==> config.mk <==
export PLATFORM = ihp-sg13g2
export DESIGN_NAME = multicycle_control
export DESIGN_NICKNAME = d
export VERILOG_FILES = /design/src/rtl/multicycle_control_pkg.sv /design/src/rtl/multicycle_control_alu_decoder.sv /design/src/rtl/multicycle_control.sv
export SDC_FILE = /design/constraint.sdc
export NUM_CORES = 1
export LEC_CHECK = 0
export ABC_CLOCK_PERIOD_IN_PS = 1610
export BUFFER_PORTS_ARGS = -buffer_cell sg13g2_buf_2
export CORE_UTILIZATION = 53
export DETAILED_ROUTE_END_ITERATION = 6
export PLACE_DENSITY_LB_ADDON = 0.2
export SLEW_MARGIN = 30
export SYNTH_ARGS = -nofsm -noshare
export SYNTH_HDL_FRONTEND = slang
export SYNTH_HIERARCHICAL = 1
export SYNTH_SLANG_ARGS = --single-unit
==> constraint.sdc <==
create_clock -name clk -period 1.61 [get_ports clk]
set_clock_uncertainty 0.15 [all_clocks]
set_input_delay 0.161 -clock clk [delete_from_list [all_inputs] [get_ports clk]]
set_output_delay 0.161 -clock clk [all_outputs]
set_load 0.05 [all_outputs]
==> src/rtl/multicycle_control_pkg.sv <==
// Shared encodings for the multi-cycle Mini-MIPS control FSM:
// state codes, opcodes, funct values, ALU codes and mux selects.
package multicycle_control_pkg;

  typedef enum logic [3:0] {
    S_FETCH     = 4'd0,
    S_DECODE    = 4'd1,
    S_MEM_ADDR  = 4'd2,
    S_MEM_READ  = 4'd3,
    S_MEM_WB    = 4'd4,
    S_MEM_WRITE = 4'd5,
    S_R_EXEC    = 4'd6,
    S_R_WB      = 4'd7,
    S_BRANCH    = 4'd8,
    S_JUMP      = 4'd9,
    S_I_EXEC    = 4'd10,
    S_I_WB      = 4'd11
  } state_e;

  localparam logic [5:0] OP_RTYPE = 6'h00;
  localparam logic [5:0] OP_LW    = 6'h23;
  localparam logic [5:0] OP_SW    = 6'h2B;
  localparam logic [5:0] OP_BEQ   = 6'h04;
  localparam logic [5:0] OP_BNE   = 6'h05;
  localparam logic [5:0] OP_J     = 6'h02;
  localparam logic [5:0] OP_ADDI  = 6'h08;
  localparam logic [5:0] OP_ANDI  = 6'h0C;
  localparam logic [5:0] OP_ORI   = 6'h0D;
  localparam logic [5:0] OP_XORI  = 6'h0E;

  localparam logic [5:0] FN_ADD = 6'h20;
  localparam logic [5:0] FN_SUB = 6'h22;
  localparam logic [5:0] FN_AND = 6'h24;
  localparam logic [5:0] FN_OR  = 6'h25;
  localparam logic [5:0] FN_XOR = 6'h26;

  localparam logic [5:0] ALU_CONTROL_ADD = 6'h20;
  localparam logic [5:0] ALU_CONTROL_SUB = 6'h22;
  localparam logic [5:0] ALU_CONTROL_AND = 6'h24;
  localparam logic [5:0] ALU_CONTROL_OR  = 6'h25;
  localparam logic [5:0] ALU_CONTROL_XOR = 6'h26;

  localparam logic [1:0] SRCB_REG    = 2'd0;
  localparam logic [1:0] SRCB_FOUR   = 2'd1;
  localparam logic [1:0] SRCB_IMM    = 2'd2;
  localparam logic [1:0] SRCB_BRANCH = 2'd3;

  localparam logic [1:0] PCSRC_ALU    = 2'd0;
  localparam logic [1:0] PCSRC_ALUOUT = 2'd1;
  localparam logic [1:0] PCSRC_JUMP   = 2'd2;

  function automatic logic is_logic_imm(input logic [5:0] op);
    return (op == OP_ANDI) || (op == OP_ORI) || (op == OP_XORI);
  endfunction

endpackage

==> src/rtl/multicycle_control_alu_decoder.sv <==
// Opcode/funct to ALU control code, with a legal flag covering
// every R-type and immediate arithmetic instruction.
module alu_decoder
  import multicycle_control_pkg::*;
(
  input  logic [5:0] i_opcode,
  input  logic [5:0] i_funct,
  output logic [5:0] o_alu_control,
  output logic       o_legal
);

  always_comb begin
    o_alu_control = ALU_CONTROL_ADD;
    o_legal       = 1'b0;
    unique case (i_opcode)
      OP_RTYPE: begin
        o_legal = 1'b1;
        unique case (i_funct)
          FN_ADD:  o_alu_control = ALU_CONTROL_ADD;
          FN_SUB:  o_alu_control = ALU_CONTROL_SUB;
          FN_AND:  o_alu_control = ALU_CONTROL_AND;
          FN_OR:   o_alu_control = ALU_CONTROL_OR;
          FN_XOR:  o_alu_control = ALU_CONTROL_XOR;
          default: o_legal = 1'b0;
        endcase
      end
      OP_ADDI: begin
        o_legal       = 1'b1;
        o_alu_control = ALU_CONTROL_ADD;
      end
      OP_ANDI: begin
        o_legal       = 1'b1;
        o_alu_control = ALU_CONTROL_AND;
      end
      OP_ORI: begin
        o_legal       = 1'b1;
        o_alu_control = ALU_CONTROL_OR;
      end
      OP_XORI: begin
        o_legal       = 1'b1;
        o_alu_control = ALU_CONTROL_XOR;
      end
      default: ;
    endcase
  end

endmodule

==> src/rtl/multicycle_control.sv <==
// Main control FSM of the multi-cycle Mini-MIPS datapath: decodes
// the IR, drives every datapath strobe and counts retired instructions.
module multicycle_control
  import multicycle_control_pkg::*;
(
  input  logic        clk,
  input  logic        reset,
  input  logic [5:0]  instr_opcode,
  input  logic [5:0]  instr_funct,
  input  logic        operands_are_equal,
  input  logic        mem_ready,
  output logic [5:0]  alu_control,
  output logic        alu_src_a,
  output logic [1:0]  alu_src_b,
  output logic        zero_ext,
  output logic        pc_write,
  output logic        ir_write,
  output logic        mem_read,
  output logic        mem_write,
  output logic        reg_write,
  output logic        i_or_d,
  output logic [1:0]  pc_source,
  output logic        mem_to_reg,
  output logic        reg_dst,
  output logic [3:0]  state,
  output logic        illegal_instr,
  output logic [31:0] retired
);

  state_e      r_state;
  state_e      w_next;
  logic [31:0] r_retired;
  logic [5:0]  w_alu_ctrl;
  logic        w_alu_legal;
  logic        w_is_mem;
  logic        w_is_br;
  logic        w_is_j;
  logic        w_is_r;
  logic        w_is_i;
  logic        w_known;
  logic        w_retire;

  alu_decoder u_alu_dec (
    .i_opcode      (instr_opcode),
    .i_funct       (instr_funct),
    .o_alu_control (w_alu_ctrl),
    .o_legal       (w_alu_legal)
  );

  assign w_is_mem = (instr_opcode == OP_LW) ||
                    (instr_opcode == OP_SW);
  assign w_is_br  = (instr_opcode == OP_BEQ) ||
                    (instr_opcode == OP_BNE);
  assign w_is_j   = (instr_opcode == OP_J);
  assign w_is_r   = w_alu_legal && (instr_opcode == OP_RTYPE);
  assign w_is_i   = w_alu_legal && (instr_opcode != OP_RTYPE);
  assign w_known  = w_is_mem | w_is_br | w_is_j | w_alu_legal;

  always_ff @(posedge clk or posedge reset) begin
    if (reset) r_state <= S_FETCH;
    else       r_state <= w_next;
  end

  always_comb begin
    w_next = S_FETCH;
    case (r_state)
      S_FETCH:    w_next = mem_ready ? S_DECODE : S_FETCH;
      S_DECODE: begin
        unique case (1'b1)
          w_is_mem: w_next = S_MEM_ADDR;
          w_is_r:   w_next = S_R_EXEC;
          w_is_br:  w_next = S_BRANCH;
          w_is_j:   w_next = S_JUMP;
          w_is_i:   w_next = S_I_EXEC;
          default:  w_next = S_FETCH;
        endcase
      end
      S_MEM_ADDR:
        w_next = (instr_opcode == OP_LW) ? S_MEM_READ : S_MEM_WRITE;
      S_MEM_READ:  w_next = mem_ready ? S_MEM_WB : S_MEM_READ;
      S_MEM_WRITE: w_next = mem_ready ? S_FETCH : S_MEM_WRITE;
      S_R_EXEC:    w_next = S_R_WB;
      S_I_EXEC:    w_next = S_I_WB;
      default:     w_next = S_FETCH;
    endcase
  end

  always_comb begin
    alu_control   = ALU_CONTROL_ADD;
    alu_src_a     = 1'b0;
    alu_src_b     = SRCB_REG;
    zero_ext      = 1'b0;
    pc_write      = 1'b0;
    ir_write      = 1'b0;
    mem_read      = 1'b0;
    mem_write     = 1'b0;
    reg_write     = 1'b0;
    i_or_d        = 1'b0;
    pc_source     = PCSRC_ALU;
    mem_to_reg    = 1'b0;
    reg_dst       = 1'b0;
    illegal_instr = 1'b0;
    case (r_state)
      S_FETCH: begin
        mem_read  = 1'b1;
        alu_src_b = SRCB_FOUR;
        ir_write  = mem_ready;
        pc_write  = mem_ready;
      end
      S_DECODE: begin
        alu_src_b     = SRCB_BRANCH;
        illegal_instr = !w_known;
      end
      S_MEM_ADDR: begin
        alu_src_a = 1'b1;
        alu_src_b = SRCB_IMM;
      end
      S_MEM_READ: begin
        mem_read = 1'b1;
        i_or_d   = 1'b1;
      end
      S_MEM_WB: begin
        reg_write  = 1'b1;
        mem_to_reg = 1'b1;
      end
      S_MEM_WRITE: begin
        mem_write = 1'b1;
        i_or_d    = 1'b1;
      end
      S_R_EXEC: begin
        alu_src_a   = 1'b1;
        alu_control = w_alu_ctrl;
      end
      S_R_WB: begin
        reg_write = 1'b1;
        reg_dst   = 1'b1;
      end
      S_BRANCH: begin
        alu_control = ALU_CONTROL_SUB;
        alu_src_a   = 1'b1;
        pc_source   = PCSRC_ALUOUT;
        pc_write    =
          ((instr_opcode == OP_BEQ) &&  operands_are_equal) ||
          ((instr_opcode == OP_BNE) && !operands_are_equal);
      end
      S_JUMP: begin
        pc_source = PCSRC_JUMP;
        pc_write  = 1'b1;
      end
      S_I_EXEC, S_I_WB: begin
        alu_control = w_alu_ctrl;
        alu_src_a   = 1'b1;
        alu_src_b   = SRCB_IMM;
        zero_ext    = is_logic_imm(instr_opcode);
        reg_write   = (r_state == S_I_WB);
      end
      default: ;
    endcase
  end

  // Count on the edge that leaves the final state of a legal instruction.
  assign w_retire =
    (r_state == S_MEM_WB) || (r_state == S_R_WB) ||
    (r_state == S_BRANCH) || (r_state == S_JUMP) ||
    (r_state == S_I_WB) ||
    ((r_state == S_MEM_WRITE) && mem_ready);

  always_ff @(posedge clk or posedge reset) begin
    if (reset)         r_retired <= 32'd0;
    else if (w_retire) r_retired <= r_retired + 32'd1;
  end

  assign state   = r_state;
  assign retired = r_retired;

endmodule

==> ihp-sg13g2_excerpts/config.mk <==
# Some lines of ihp-sg13g2/config.mk
# A value set with ?= is a default, which the design's own settings replace.
export DONT_USE_CELLS += \
sg13g2_lgcp_1 \
sg13g2_sighold \
sg13g2_slgcp_1 \
sg13g2_dfrbp_2
export MIN_ROUTING_LAYER    ?= Metal2
export MAX_ROUTING_LAYER    ?= Metal5
==> ihp-sg13g2_excerpts/tech.lef <==
# Some lines of ihp-sg13g2/lef/sg13g2_tech.lef
LAYER Metal1
  TYPE ROUTING ;
  DIRECTION HORIZONTAL ;
  PITCH 0.42 ;
  WIDTH 0.16 ;
END Metal1
LAYER Metal2
  TYPE ROUTING ;
  DIRECTION VERTICAL ;
  PITCH 0.48 ;
  WIDTH 0.20 ;
END Metal2
LAYER Metal3
  TYPE ROUTING ;
  DIRECTION HORIZONTAL ;
  PITCH 0.42 ;
  WIDTH 0.20 ;
END Metal3
LAYER Metal4
  TYPE ROUTING ;
  DIRECTION VERTICAL ;
  PITCH 0.48 ;
  WIDTH 0.20 ;
END Metal4
LAYER Metal5
  TYPE ROUTING ;
  DIRECTION HORIZONTAL ;
  PITCH 0.42 ;
  WIDTH 0.20 ;
END Metal5
# Some lines of ihp-sg13g2/lef/sg13g2_stdcell.lef
SITE CoreSite
  CLASS CORE ;
  SIZE 0.48 BY 3.78 ;
END CoreSite
==> ihp-sg13g2_excerpts/setRC.tcl <==
# Some lines of ihp-sg13g2/setRC.tcl
# kohm/um and pF/um, for estimates until the routed wires are extracted.
set_layer_rc -layer Metal2 -resistance 2.53519E-03 -capacitance 1.69121E-04
set_layer_rc -layer Metal3 -resistance 1.54329E-03 -capacitance 1.82832E-04
set_layer_rc -layer Metal4 -resistance 6.31424E-04 -capacitance 1.66454E-04
set_layer_rc -layer Metal5 -resistance 6.84051E-04 -capacitance 8.57431E-05
set_wire_rc -signal -resistance 2.07259E-03 -capacitance 1.73072E-04
set_wire_rc -clock -resistance 2.48603E-03 -capacitance 1.44812E-04
==> ihp-sg13g2_excerpts/cells.lib <==
/* An excerpt, not the whole library; the values are those that the flow read. Cells: for some kinds
   of gate, the type with the most instances after synthesis (run 1). It also covers part of the
   worst setup path after synthesis (run 1). Delay tables are given for some arcs of that path, cut
   to the rows and columns near its slews and loads. Other cells, attributes and tables are omitted.
   */
/* ihp-sg13g2/lib/sg13g2_stdcell_typ_1p20V_25C.lib */
library (sg13g2_stdcell_typ_1p20V_25C) {
  delay_model : table_lookup;
  capacitive_load_unit (1,pf);
  leakage_power_unit : "1pW";
  time_unit : "1ns";
  voltage_unit : "1V";
  nom_temperature : 25;
  nom_voltage : 1.2;
  operating_conditions (sg13g2_stdcell_typ_1p20V_25C) {
    process : 1;
    temperature : 25;
    voltage : 1.2;
  }
  lu_table_template (TIMING_DELAY_7x7ds1) {
    variable_1 : input_net_transition;
    variable_2 : total_output_net_capacitance;
  }
  cell (sg13g2_buf_1) {
    area : 7.2576;
    pin (X) {
      direction : "output";
      function : "A";
      timing () {
        related_pin : "A";
        timing_sense : positive_unate;
        timing_type : combinational;
        cell_fall (TIMING_DELAY_7x7ds1) {
          index_1 ("0.0186, 0.0966");
          index_2 ("0.0234, 0.039");
          values ( \
            "0.107891, 0.142774", \
            "0.142136, 0.177085" \
          );
        }
      }
    }
    pin (A) {
      direction : "input";
      capacitance : 0.00226339;
    }
  }
  cell (sg13g2_dfrbpq_1) {
    area : 48.9888;
    cell_leakage_power : 510.516;
    pin (Q) {
      direction : "output";
      function : "IQ";
      timing () {
        related_pin : "CLK";
        timing_sense : non_unate;
        timing_type : rising_edge;
        cell_fall (TIMING_DELAY_7x7ds1) {
          index_1 ("0.0186, 0.0966");
          index_2 ("0.039, 0.0648");
          values ( \
            "0.243731, 0.300859", \
            "0.281603, 0.338701" \
          );
        }
      }
    }
    pin (CLK) {
      direction : "input";
      capacitance : 0.00276968;
    }
    pin (D) {
      direction : "input";
      capacitance : 0.00141962;
    }
    pin (RESET_B) {
      direction : "input";
      capacitance : 0.00508666;
    }
    ff (IQ,IQN) {
      clear : "RESET_B'";
      clocked_on : "CLK";
      next_state : "D";
    }
  }
  cell (sg13g2_nand2_1) {
    area : 7.2576;
    cell_leakage_power : 81.2456;
    pin (Y) {
      direction : "output";
      function : "!(A*B)";
    }
    pin (A) {
      direction : "input";
      capacitance : 0.00288593;
    }
    pin (B) {
      direction : "input";
      capacitance : 0.00297812;
    }
  }
  cell (sg13g2_nor2_1) {
    area : 7.2576;
    cell_leakage_power : 82.9235;
    pin (Y) {
      direction : "output";
      function : "!(A+B)";
    }
    pin (A) {
      direction : "input";
      capacitance : 0.00304068;
    }
    pin (B) {
      direction : "input";
      capacitance : 0.00291906;
    }
  }
  cell (sg13g2_nor3_1) {
    area : 9.072;
    pin (Y) {
      direction : "output";
      function : "!(A+B+C)";
      timing () {
        related_pin : "A";
        timing_sense : negative_unate;
        timing_type : combinational;
        cell_rise (TIMING_DELAY_7x7ds1) {
          index_1 ("0.0186, 0.0966, 0.174, 0.3294");
          index_2 ("0.039, 0.0648");
          values ( \
            "0.412142, 0.637529", \
            "0.439952, 0.666129", \
            "0.461865, 0.68812", \
            "0.503558, 0.730314" \
          );
        }
      }
    }
    pin (A) {
      direction : "input";
      capacitance : 0.00301098;
    }
    pin (B) {
      direction : "input";
      capacitance : 0.00302226;
    }
    pin (C) {
      direction : "input";
      capacitance : 0.00289876;
    }
  }
  cell (sg13g2_o21ai_1) {
    area : 9.072;
    cell_leakage_power : 126.64;
    pin (Y) {
      direction : "output";
      function : "!((A1+A2)*B1)";
    }
    pin (A1) {
      direction : "input";
      capacitance : 0.00337155;
    }
    pin (A2) {
      direction : "input";
      capacitance : 0.0033406;
    }
    pin (B1) {
      direction : "input";
      capacitance : 0.00320963;
    }
  }
  cell (sg13g2_or2_1) {
    area : 9.072;
    pin (X) {
      direction : "output";
      function : "(A+B)";
      timing () {
        related_pin : "A";
        timing_sense : positive_unate;
        timing_type : combinational;
        cell_rise (TIMING_DELAY_7x7ds1) {
          index_1 ("0.6408, 1.263, 2.5074");
          index_2 ("0.0234, 0.039, 0.0648");
          values ( \
            "0.275622, 0.318411, 0.389313", \
            "0.350174, 0.393657, 0.464476", \
            "0.449747, 0.495955, 0.566761" \
          );
        }
      }
    }
    pin (A) {
      direction : "input";
      capacitance : 0.00246875;
    }
    pin (B) {
      direction : "input";
      capacitance : 0.00229712;
    }
  }
  cell (sg13g2_xnor2_1) {
    area : 14.5152;
    cell_leakage_power : 194.767;
    pin (Y) {
      direction : "output";
      function : "!(A^B)";
    }
    pin (A) {
      direction : "input";
      capacitance : 0.00562179;
    }
    pin (B) {
      direction : "input";
      capacitance : 0.00508831;
    }
  }
}
# == The excerpt's cells in the synthesized netlist (run 1) ==
# synth_cell_usage
cell_type,n,total_area_um2
dfrbpq_1,36,1763.6
xnor2_1,23,333.8
nor2_1,23,166.9
nand2_1,19,137.9
nor3_1,12,108.9
o21ai_1,12,108.9
buf_1,7,50.8
or2_1,3,27.2
types not in the excerpt (24),119,1288.0
all cells,254,3986.0

# == Worst setup path after synthesis (run 1), arc by arc ==
# Ideal clock, no wire load.
# synth_launch
kind,reg-to-output
launch_clk_at_ns,0.0000
# synth_path_arcs
cell_type,pins,edge_in_out,input_transition_ns,load_cap_pF,cell_delay_ns,t_out_ns
dfrbpq_1,CLK -> Q,rise -> fall,0.0000,0.0584,0.2777,0.2777
buf_8,A -> X,fall -> fall,0.1830,0.0273,0.1368,0.4145
buf_1,A -> X,fall -> fall,0.0324,0.0358,0.1416,0.5561
nor3_1,A -> Y,fall -> rise,0.1167,0.0525,0.5636,1.1197
or2_1,A -> X,rise -> rise,0.6737,0.0500,0.3526,1.4724
# synth_capture
arrival_ns,1.4724
required_ns,1.2990
path_slack_ns,-0.1734

==> results of run 1 <==
[logic make-up after synthesis]
| family | Yosys count | share of synthesized area |
|---|---|---|
| xor gates and xnor gates | 35 | 0.127 |
| other | 2 | 0.00364 |
| AOI/OAI and AO/OA | 28 | 0.0691 |
| and+or+nand+nor | 128 | 0.303 |
| DFF | 36 | 0.442 |
| muxes | 1 | 0.00455 |
| buffers and inverters | 24 | 0.0501 |
[worst paths after layout]
kind,end,slack [ns],cells after the start
min,state[0],0.06,3
max in group asynchronous,retired[22],0.94,3
min in group asynchronous,retired[18],0.24,3
min reg2reg,retired[7],0.14,1
max,illegal_instr,0.11,4
max reg2reg,retired[17],0.12,6
[registers in the layout, summed over array words and instances (netlist names)]
register and cells:
retired 32, state 4
[what timing repair did]
action / in CTS / in global routing
setup buffers: 0 / 1
gates resized for setup: 0 / 2
setup endpoints to repair: 0 / 4
[final cells by class]
type,count,share of cell area
multi-input combinational,192,0.420
sequential,36,0.365
timing repair buffer,93,0.166
clock buffer,9,0.0271
inverter,11,0.0124
clock inverter,4,0.00451
tie,3,0.00451
[cells in the final DEF (no fill, tap or decap), types with 13 or more instances in the layout]
| cell | instances |
|---|---|
| nand3_1 | 15 |
| nor2_1 | 23 |
| buf_1 | 22 |
| nand2b_1 | 13 |
| inv_1 | 15 |
| dfrbpq_1 | 36 |
| buf_2 | 71 |
| xnor2_1 | 23 |
| nand2_1 | 19 |
[power by group]
part,internal (W),switching (W)
clock,0.000212,0.000194
sequential,0.00129,0.0000593
combinational,0.000241,0.000514
total,0.00175,0.000767
[metal layers]
metal   global-route usage  share of wire  vias to the layer above
Metal4             0.00129          0.019                        0
Metal2               0.190           0.57                      830
Metal1                   -              -                     1069
Metal5                   0              0                        -
Metal3               0.107           0.41                       24
[tightest hold or removal path: stages]
cell and delay [ns]:
buf_2 0.10, a22oi_1 0.08, o21ai_1 0.06
[metrics by stage]
step	util	worst slack [ns]
6_report	0.672	0.108
5_1_grt	0.672	0.000380
4_1_cts	0.670	0.0498
3_5_place_dp	0.649	0.120
3_3_place_gp	0.649	0.151
2_1_floorplan	-	0.0536
==> flow_summary_export.csv, run 1 <==
group,metric,value,unit
setup_path,critical_path.top_delay_family,"buffers and inverters",
clock_network,h-tree-depth,3,
placed_design,postPlaceCellArea,4660,sq um
setup_path,cpPeakStageDelay,0.28,ns
power_and_ir_drop,ir_drop,2060,uV
timing,slew-limit-headroom,0.880,
placed_design,gp_congestion,0.505,
placed_design,io_buffers,69,
routing,drt-initial-drc-count,115,
global_routing,grt_pass1_vias,2014,
die,tap_cells,0,
power_and_ir_drop,powerDensity,521,nW/um^2
synth,yosys_warnings,4,
synth,yosysTopAreaCell,"dfrbpq_1",
final_layout,fillers,371,
power_and_ir_drop,total_power,0.00251,W
clock_network,cts_tree,"done",
clock_network,cts.sinks,36,
setup_path,end_kind,"primary output",
timing,max_freq,666,MHz
synth,yosysMostFrequentCell,"dfrbpq_1",
setup_path,worstPathMaxFanout,8,
die,io_pins,73,
clock_network,cts_root_buf,"buf_4",
clock_network,cts.path.max_buffers,2,
synth,synth.yosys.seq_area_share,0.442,
final_layout,area_growth,21.1,%
final_layout,num_antenna_cells,0,
timing,hold_viol_final,0,
setup_path,cp_common_cell,"buf_2",
routing,dr_wl_metal4,145,microns
routing,wl_metal2,4.36,mm
final_layout,drive_above_1_share,0.253,
die,die_x,122,microns
clock_network,clock_latency,0.22,ns
final_layout,final_area,4830,sq um
routing,ant_nets,0,
synth,syn_inst,254,
setup_path,path_buf_inv,2,
setup_path,crit_type,"flop to primary output",
hold_path,min_path_type,"input port to flop",
routing,drc,0,
setup_path,slowest_stage,"dfrbpq_1",
synth,synth_ff_type,"dfrbpq_1",
final_layout,fin_nets,362,
timing,drv_fanout,0,
routing,wl_metal3,3.08,mm
clock_network,clk_pin_slew,0.04,ns
setup_path,critPathRequiredTime,1.30,ns
setup_path,start_kind,"flop",
job,maxCapViolations,0,
synth,netlist_area,3990,sq um
timing,fin_crit_sh,0.933,
routing,routed_via_density,5.53,
timing,rsz0062_at_grt,"false",
synth,yosys.area.top_type_share,0.442,
routing,dr.pass1.iters,4,
global_routing,grt_pass1_wl,12.2,mm
timing,fin_hold_ws,0.0578,ns
final_layout,stdcell_count,348,
setup_path,cp_cell_sequence,"buf_2, nand2b_1, nor3_1, buf_2",
synth,ys_top_cells_by_area,"dfrbpq_1 (44%), xnor2_1 (8.4%), xor2_1 (4.4%)",
final_layout,regArea,1760,sq um
synth,synth_common_cells,"dfrbpq_1 (36), nor2_1 (23), xnor2_1 (23)",
routing,wl_per_cell,21.8,microns
global_routing,grt_use_total,0.0719,
timing,tightest_slew,0.301,ns
outcome,status,"completed",
die,core_area,7190,sq um
placed_design,dp_hpwl,6.14,mm
global_routing,grt_max_degree,9,
die,die-area,14800,sq um
setup_path,startpoint,"state[0]",
clock_network,cts_buffers,9,
synth,synthDistinctLibCells,32,
die,die_h,122,microns
final_layout,multi_input_area,2030,sq um
setup_path,arrival,1.19,ns
timing,setup_viol,0,
global_routing,grt_antenna_before_repair,0,
placed_design,dp.cells,334,
timing,slew_viol_final,0,
routing,vias,1923,
setup_path,reg2reg_from,"retired[5]",
routing,wl,7.59,mm
synth,syn_avg_cell_area,15.7,sq um
clock_network,hold_buffers,0,
die,rows,22,
timing,tns,0,ns
synth,synth_seq_cells,36,
power_and_ir_drop,leakage,171,nW
global_routing,grt_overflow,0,
hold_path,hp-start,"mem_ready",
die,start_util,0.555,
timing,min_period,1.50,ns
Note: power is estimated with default switching activity, not from simulation.
==> inputs of run 2 (changes only) <==
--- a/config.mk
+++ b/config.mk
@@ -13,5 +13,4 @@
 export SLEW_MARGIN = 30
 export SYNTH_ARGS = -nofsm -noshare
 export SYNTH_HDL_FRONTEND = slang
-export SYNTH_HIERARCHICAL = 1
 export SYNTH_SLANG_ARGS = --single-unit
==> run 2 against run 1 <==
  * Critical endpoint is now retired[28]
  * Synthesized cell count is 3.5% lower
  * Highest routed layer unchanged
  * Worst setup slack better by 0.0012 ns
  * Sequential power hardly changed
  * Critical path type is now flop to flop
==> flow_summary_export.csv, run 2 <==
group,metric,value,unit
outcome,status,"completed",
placed_design,postPlaceCellArea,4560,sq um
setup_path,arrival,1.45,ns
clock_network,clock_latency,0.22,ns
final_layout,num_antenna_cells,0,
final_layout,fin_nets,354,
hold_path,min_path_type,"input port to flop",
setup_path,slowest_stage,"dfrbpq_1",
routing,drc,0,
placed_design,gp_congestion,0.513,
routing,dr.pass1.iters,4,
timing,setup_viol,0,
power_and_ir_drop,ir_drop,5380,uV
setup_path,worstPathMaxFanout,5,
placed_design,io_buffers,69,
timing,fin_ws,0.109,ns
setup_path,critPathRequiredTime,1.56,ns
final_layout,drive_above_1_share,0.279,
power_and_ir_drop,leakage,165,nW
final_layout,multi_input_area,1910,sq um
die,tap_cells,0,
final_layout,area_growth,23.5,%
global_routing,grt_pass1_wl,11.6,mm
die,start_util,0.547,
routing,wl,7.38,mm
routing,ant_nets,0,
global_routing,grt_overflow,0,
routing,drt-initial-drc-count,98,
placed_design,dp.cells,325,
power_and_ir_drop,powerDensity,489,nW/um^2
setup_path,cp_common_cell,"and4_1",
clock_network,cts_buffers,9,
synth,yosys_warnings,1,
die,rows,22,
synth,yosys.area.top_type_share,0.456,
setup_path,crit_type,"flop to flop",
synth,synth_ff_type,"dfrbpq_1",
timing,tightest_slew,0.302,ns
clock_network,cts_tree,"done",
synth,syn_inst,245,
global_routing,grt_use_total,0.0713,
routing,vias,1940,
timing,drv_fanout,0,
final_layout,fillers,370,
final_layout,final_cell_mix,"buf_2 (75), dfrbpq_1 (34), xnor2_1 (19), inv_1 (19)",
timing,slew_viol_final,0,
global_routing,grt_max_degree,9,
setup_path,cpPeakStageDelay,0.22,ns
setup_path,end_kind,"flop",
timing,fin_hold_ws,0.0967,ns
timing,hold_viol_final,0,
die,die_h,120,microns
clock_network,cts_root_buf,"buf_4",
synth,yosysMostFrequentCell,"dfrbpq_1",
final_layout,stdcell_count,340,
synth,synth_seq_cells,36,
synth,yosysTopAreaCell,"dfrbpq_1",
global_routing,grt_pass1_vias,1924,
placed_design,dp_hpwl,5.98,mm
timing,fin_crit_sh,0.932,
clock_network,cts.path.max_buffers,2,
routing,wl_per_cell,21.7,microns
final_layout,mostFrequentLayoutCell,"buf_2",
timing,max_freq,666,MHz
synth,netlist_area,3870,sq um
job,maxCapViolations,0,
setup_path,cp_cell_sequence,"and4_1, and4_1, nand4_1, buf_2, nor4_1, xor2_1",
die,die-area,14500,sq um
global_routing,grt_antenna_before_repair,0,
synth,synth.yosys.seq_area_share,0.456,
synth,syn_avg_cell_area,15.8,sq um
clock_network,h-tree-depth,3,
timing,tns,0,ns
placed_design,preCtsSetupSlack,0.112,ns
timing,rsz0062_at_grt,"false",
final_layout,final_area,4780,sq um
timing,min_period,1.50,ns
synth,ys_top_cells_by_area,"dfrbpq_1 (46%), xnor2_1 (7.1%), xor2_1 (6.4%)",
routing,routed_via_density,5.71,
die,die_x,120,microns
clock_network,clk_pin_slew,0.04,ns
final_layout,regArea,1770,sq um
die,core_area,7070,sq um
final_layout,largest_reg_flops,32,
timing,slew-limit-headroom,0.880,
die,io_pins,73,
clock_network,cts.sinks,36,
setup_path,start_kind,"flop",
synth,synthDistinctLibCells,30,
synth,synth_common_cells,"dfrbpq_1 (36), xnor2_1 (19), nor2_1 (18)",
[run 2: final cells by class]
class / count / area share
multi-input cells: 178 / 0.400
clock buffers: 9 / 0.0274
repair buffers: 95 / 0.176
clock inverters: 4 / 0.00456
flip-flops and latches: 36 / 0.370
inverters: 15 / 0.0171
tie cells: 3 / 0.00456
[run 2: kinds of logic after synthesis]
logic type | after synthesis | share of synthesized area
and+or+nand+nor | 115 | 0.279
AOI/OAI and AO/OA | 27 | 0.0713
other | 2 | 0.00375
buffers and inverters | 29 | 0.0544
xor gates and xnor gates | 36 | 0.135
DFF | 36 | 0.456
[run 2: timing repair]
action	in CTS	in global routing
pin swaps	0	0
setup buffers	2	0
hold buffers	0	0
setup endpoints to repair	1	8
gates resized for setup	0	10
[run 2: path summary, 6_finish.rpt]
check,endpoint,slack (ns),from,cells past startpoint
setup / recovery,retired[28],0.11,retired[12],6
hold / removal,state[1],0.1,instr_opcode[4],4
setup reg to reg,retired[28],0.11,retired[12],6
hold reg to reg,retired[31],0.13,retired[31],1
max in group asynchronous,retired[7],0.83,reset,4
min in group asynchronous,retired[21],0.12,reset,2
[run 2: worst max-delay path: cells and delay by family, from the launching register on]
kind,cells,cell delay (ns)
xor+xnor,1,0.14
simple gates,4,0.73
buf+inv,1,0.14
flops,1,0.22
[run 2: routing by layer]
metal   track usage  wire length (microns)
Metal2        0.189                   4120
Metal3        0.106                   3160
Metal4            0                    103
Metal5            0                      0
[run 2: stage by stage]
step	utilization	power (W)
finish	0.676	0.00234
global route	0.676	0.00243
CTS	0.669	0.00235
detailed placement	0.646	0.00194
global placement	0.646	0.00193
floorplan	-	0.00176
[run 2: power breakdown]
group / switching (W) / internal, W
clock network: 0.000196 / 0.000212
registers: 0.0000543 / 0.00128
logic: 0.000404 / 0.000195
total: 0.000655 / 0.00168
==> inputs of run 3 (changes only) <==
--- a/config.mk
+++ b/config.mk
@@ -5,8 +5,8 @@
 export SDC_FILE = /design/constraint.sdc
 export NUM_CORES = 1
 export LEC_CHECK = 0
-export ABC_CLOCK_PERIOD_IN_PS = 1610
-export BUFFER_PORTS_ARGS = -buffer_cell sg13g2_buf_2
+export ABC_CLOCK_PERIOD_IN_PS = 1500
+export BUFFER_PORTS_ARGS = -buffer_cell sg13g2_buf_1
 export CORE_UTILIZATION = 53
 export DETAILED_ROUTE_END_ITERATION = 6
 export PLACE_DENSITY_LB_ADDON = 0.2
==> constraint.sdc (replaced) <==
create_clock -name clk -period 1.5 [get_ports clk]
set_clock_uncertainty 0.15 [all_clocks]
set_input_delay 0.15 -clock clk [delete_from_list [all_inputs] [get_ports clk]]
set_output_delay 0.15 -clock clk [all_outputs]
set_load 0.05 [all_outputs]
==> run 3 against run 2 <==
  * Flip-flop and latch count did not move
  * Design area increased by 2.1%
  * Highest routed layer unchanged
  * Register-to-register slack worse by 0.03 ns
  * Combinational power is 9.7% higher
==> flow_summary_export.csv, run 3 (same netlist as run 2, synthesis figures left out) <==
group,metric,value,unit
clock_network,cts_tree,"done",
setup_path,start_kind,"flop",
final_layout,num_antenna_cells,0,
clock_network,h-tree-depth,3,
routing,drt-initial-drc-count,79,
final_layout,final_area,4880,sq um
power_and_ir_drop,powerDensity,521,nW/um^2
routing,routed_via_density,5.57,
hold_path,min_path_type,"input port to asynchronous set/reset pin",
outcome,status,"completed",
timing,slew_viol_final,0,
clock_network,cts.sinks,36,
timing,fin_ws,0.0526,ns
placed_design,preCtsSetupSlack,0.0674,ns
die,die-area,14500,sq um
timing,min_period,1.45,ns
power_and_ir_drop,leakage,165,nW
global_routing,grt_overflow,0,
placed_design,postPlaceCellArea,4540,sq um
routing,vias,1977,
die,die_x,120,microns
final_layout,area_growth,26.1,%
die,rows,22,
die,start_util,0.547,
final_layout,fin_nets,368,
timing,setup_viol,0,
power_and_ir_drop,ir_drop,7280,uV
final_layout,mostFrequentLayoutCell,"buf_1",
timing,fin_crit_sh,0.965,
routing,wl_per_cell,21.9,microns
final_layout,final_cell_mix,"buf_1 (97), dfrbpq_1 (29), xnor2_1 (19), inv_1 (19), xor2_1 (17)",
die,tap_cells,0,
routing,wl,7.78,mm
setup_path,worstPathMaxFanout,7,
timing,hold_viol_final,0,
clock_network,hold_buffers,0,
placed_design,dp_hpwl,6.14,mm
job,maxCapViolations,0,
timing,tightest_slew,0.322,ns
global_routing,grt_pass1_wl,12.3,mm
routing,dr.pass1.iters,4,
timing,fin_hold_ws,0.0983,ns
timing,drv_fanout,0,
timing,max_freq,691,MHz
timing,rsz0062_at_grt,"true",
setup_path,arrival,1.15,ns
clock_network,cts_root_buf,"buf_4",
die,die_h,120,microns
global_routing,grt_pass1_vias,1932,
clock_network,cts.path.max_buffers,2,
setup_path,end_kind,"primary output",
routing,drc,0,
placed_design,io_buffers,69,
final_layout,drive_above_1_share,0.121,
placed_design,gp_congestion,0.495,
clock_network,clk_pin_slew,0.04,ns
die,core_area,7070,sq um
clock_network,clock_latency,0.22,ns
setup_path,critPathRequiredTime,1.20,ns
setup_path,crit_type,"flop to primary output",
die,io_pins,73,
clock_network,cts_buffers,9,
routing,ant_nets,0,
timing,slew-limit-headroom,0.872,
placed_design,dp.cells,330,
global_routing,grt_use_total,0.0746,
final_layout,largest_reg_flops,32,
final_layout,stdcell_count,355,
global_routing,grt_max_degree,9,
global_routing,grt_antenna_before_repair,0,
==> run 3: final cells by class <==
type / count / area [sq um]
multi-input cells: 178 / 1950
fillers: 340 / 2190
clock buffers: 10 / 138
tie cells: 3 / 21.8
repair buffers: 109 / 884
flip-flops and latches: 36 / 1780
clock inverters: 4 / 21.8
inverters: 15 / 81.6
==> run 3: worst paths after layout <==
| kind | start | slack [ns] | depth (start not counted) | endpoint |
|---|---|---|---|---|
| max | state[3] | 0.05 | 7 | alu_control[1] |
| min | reset | 0.1 | 2 | state[2] |
| min reg2reg | retired[31] | 0.13 | 1 | retired[31] |
| max in group asynchronous | reset | 0.81 | 3 | retired[21] |
| min in group clk | instr_funct[0] | 0.11 | 4 | state[2] |
| max reg2reg | state[3] | 0.08 | 7 | retired[6] |
==> run 3: report_power, final <==
group	internal, W	switching [W]
clock network	0.000235	0.000220
registers	0.00137	0.0000580
logic	0.000209	0.000449
total	0.00181	0.000727
==> run 3: metal layers <==
layer | up-vias | GRT usage | wire, microns
Metal5 | - | 0 | 0
Metal4 | 0 | 0 | 85
Metal3 | 21 | 0.105 | 3190
Metal2 | 877 | 0.205 | 4500
Metal1 | 1079 | - | -
==> run 3: what timing repair did <==
action | in CTS | in global routing
pin swaps | 0 | 3
setup buffers | 3 | 8
setup endpoints to repair | 6 | 17
gates resized for setup | 3 | 19
==> run 3: critical path: stages (launching register included) <==
cell      delay [ns]
dfrbpq_2        0.22
buf_2           0.11
nand2b_1        0.11
o21ai_1         0.12
nand2_2         0.10
a21oi_1         0.08
or2_1           0.10
buf_8           0.09
==> run 3: metrics by stage <==
step	total power, W	util	setup TNS, ns
floorplan	0.00189	-	-0.0775
global placement	0.00206	0.643	0
detailed placement	0.00207	0.643	0
CTS	0.00253	0.669	0
global route	0.00265	0.690	-0.0423
finish	0.00254	0.690	0
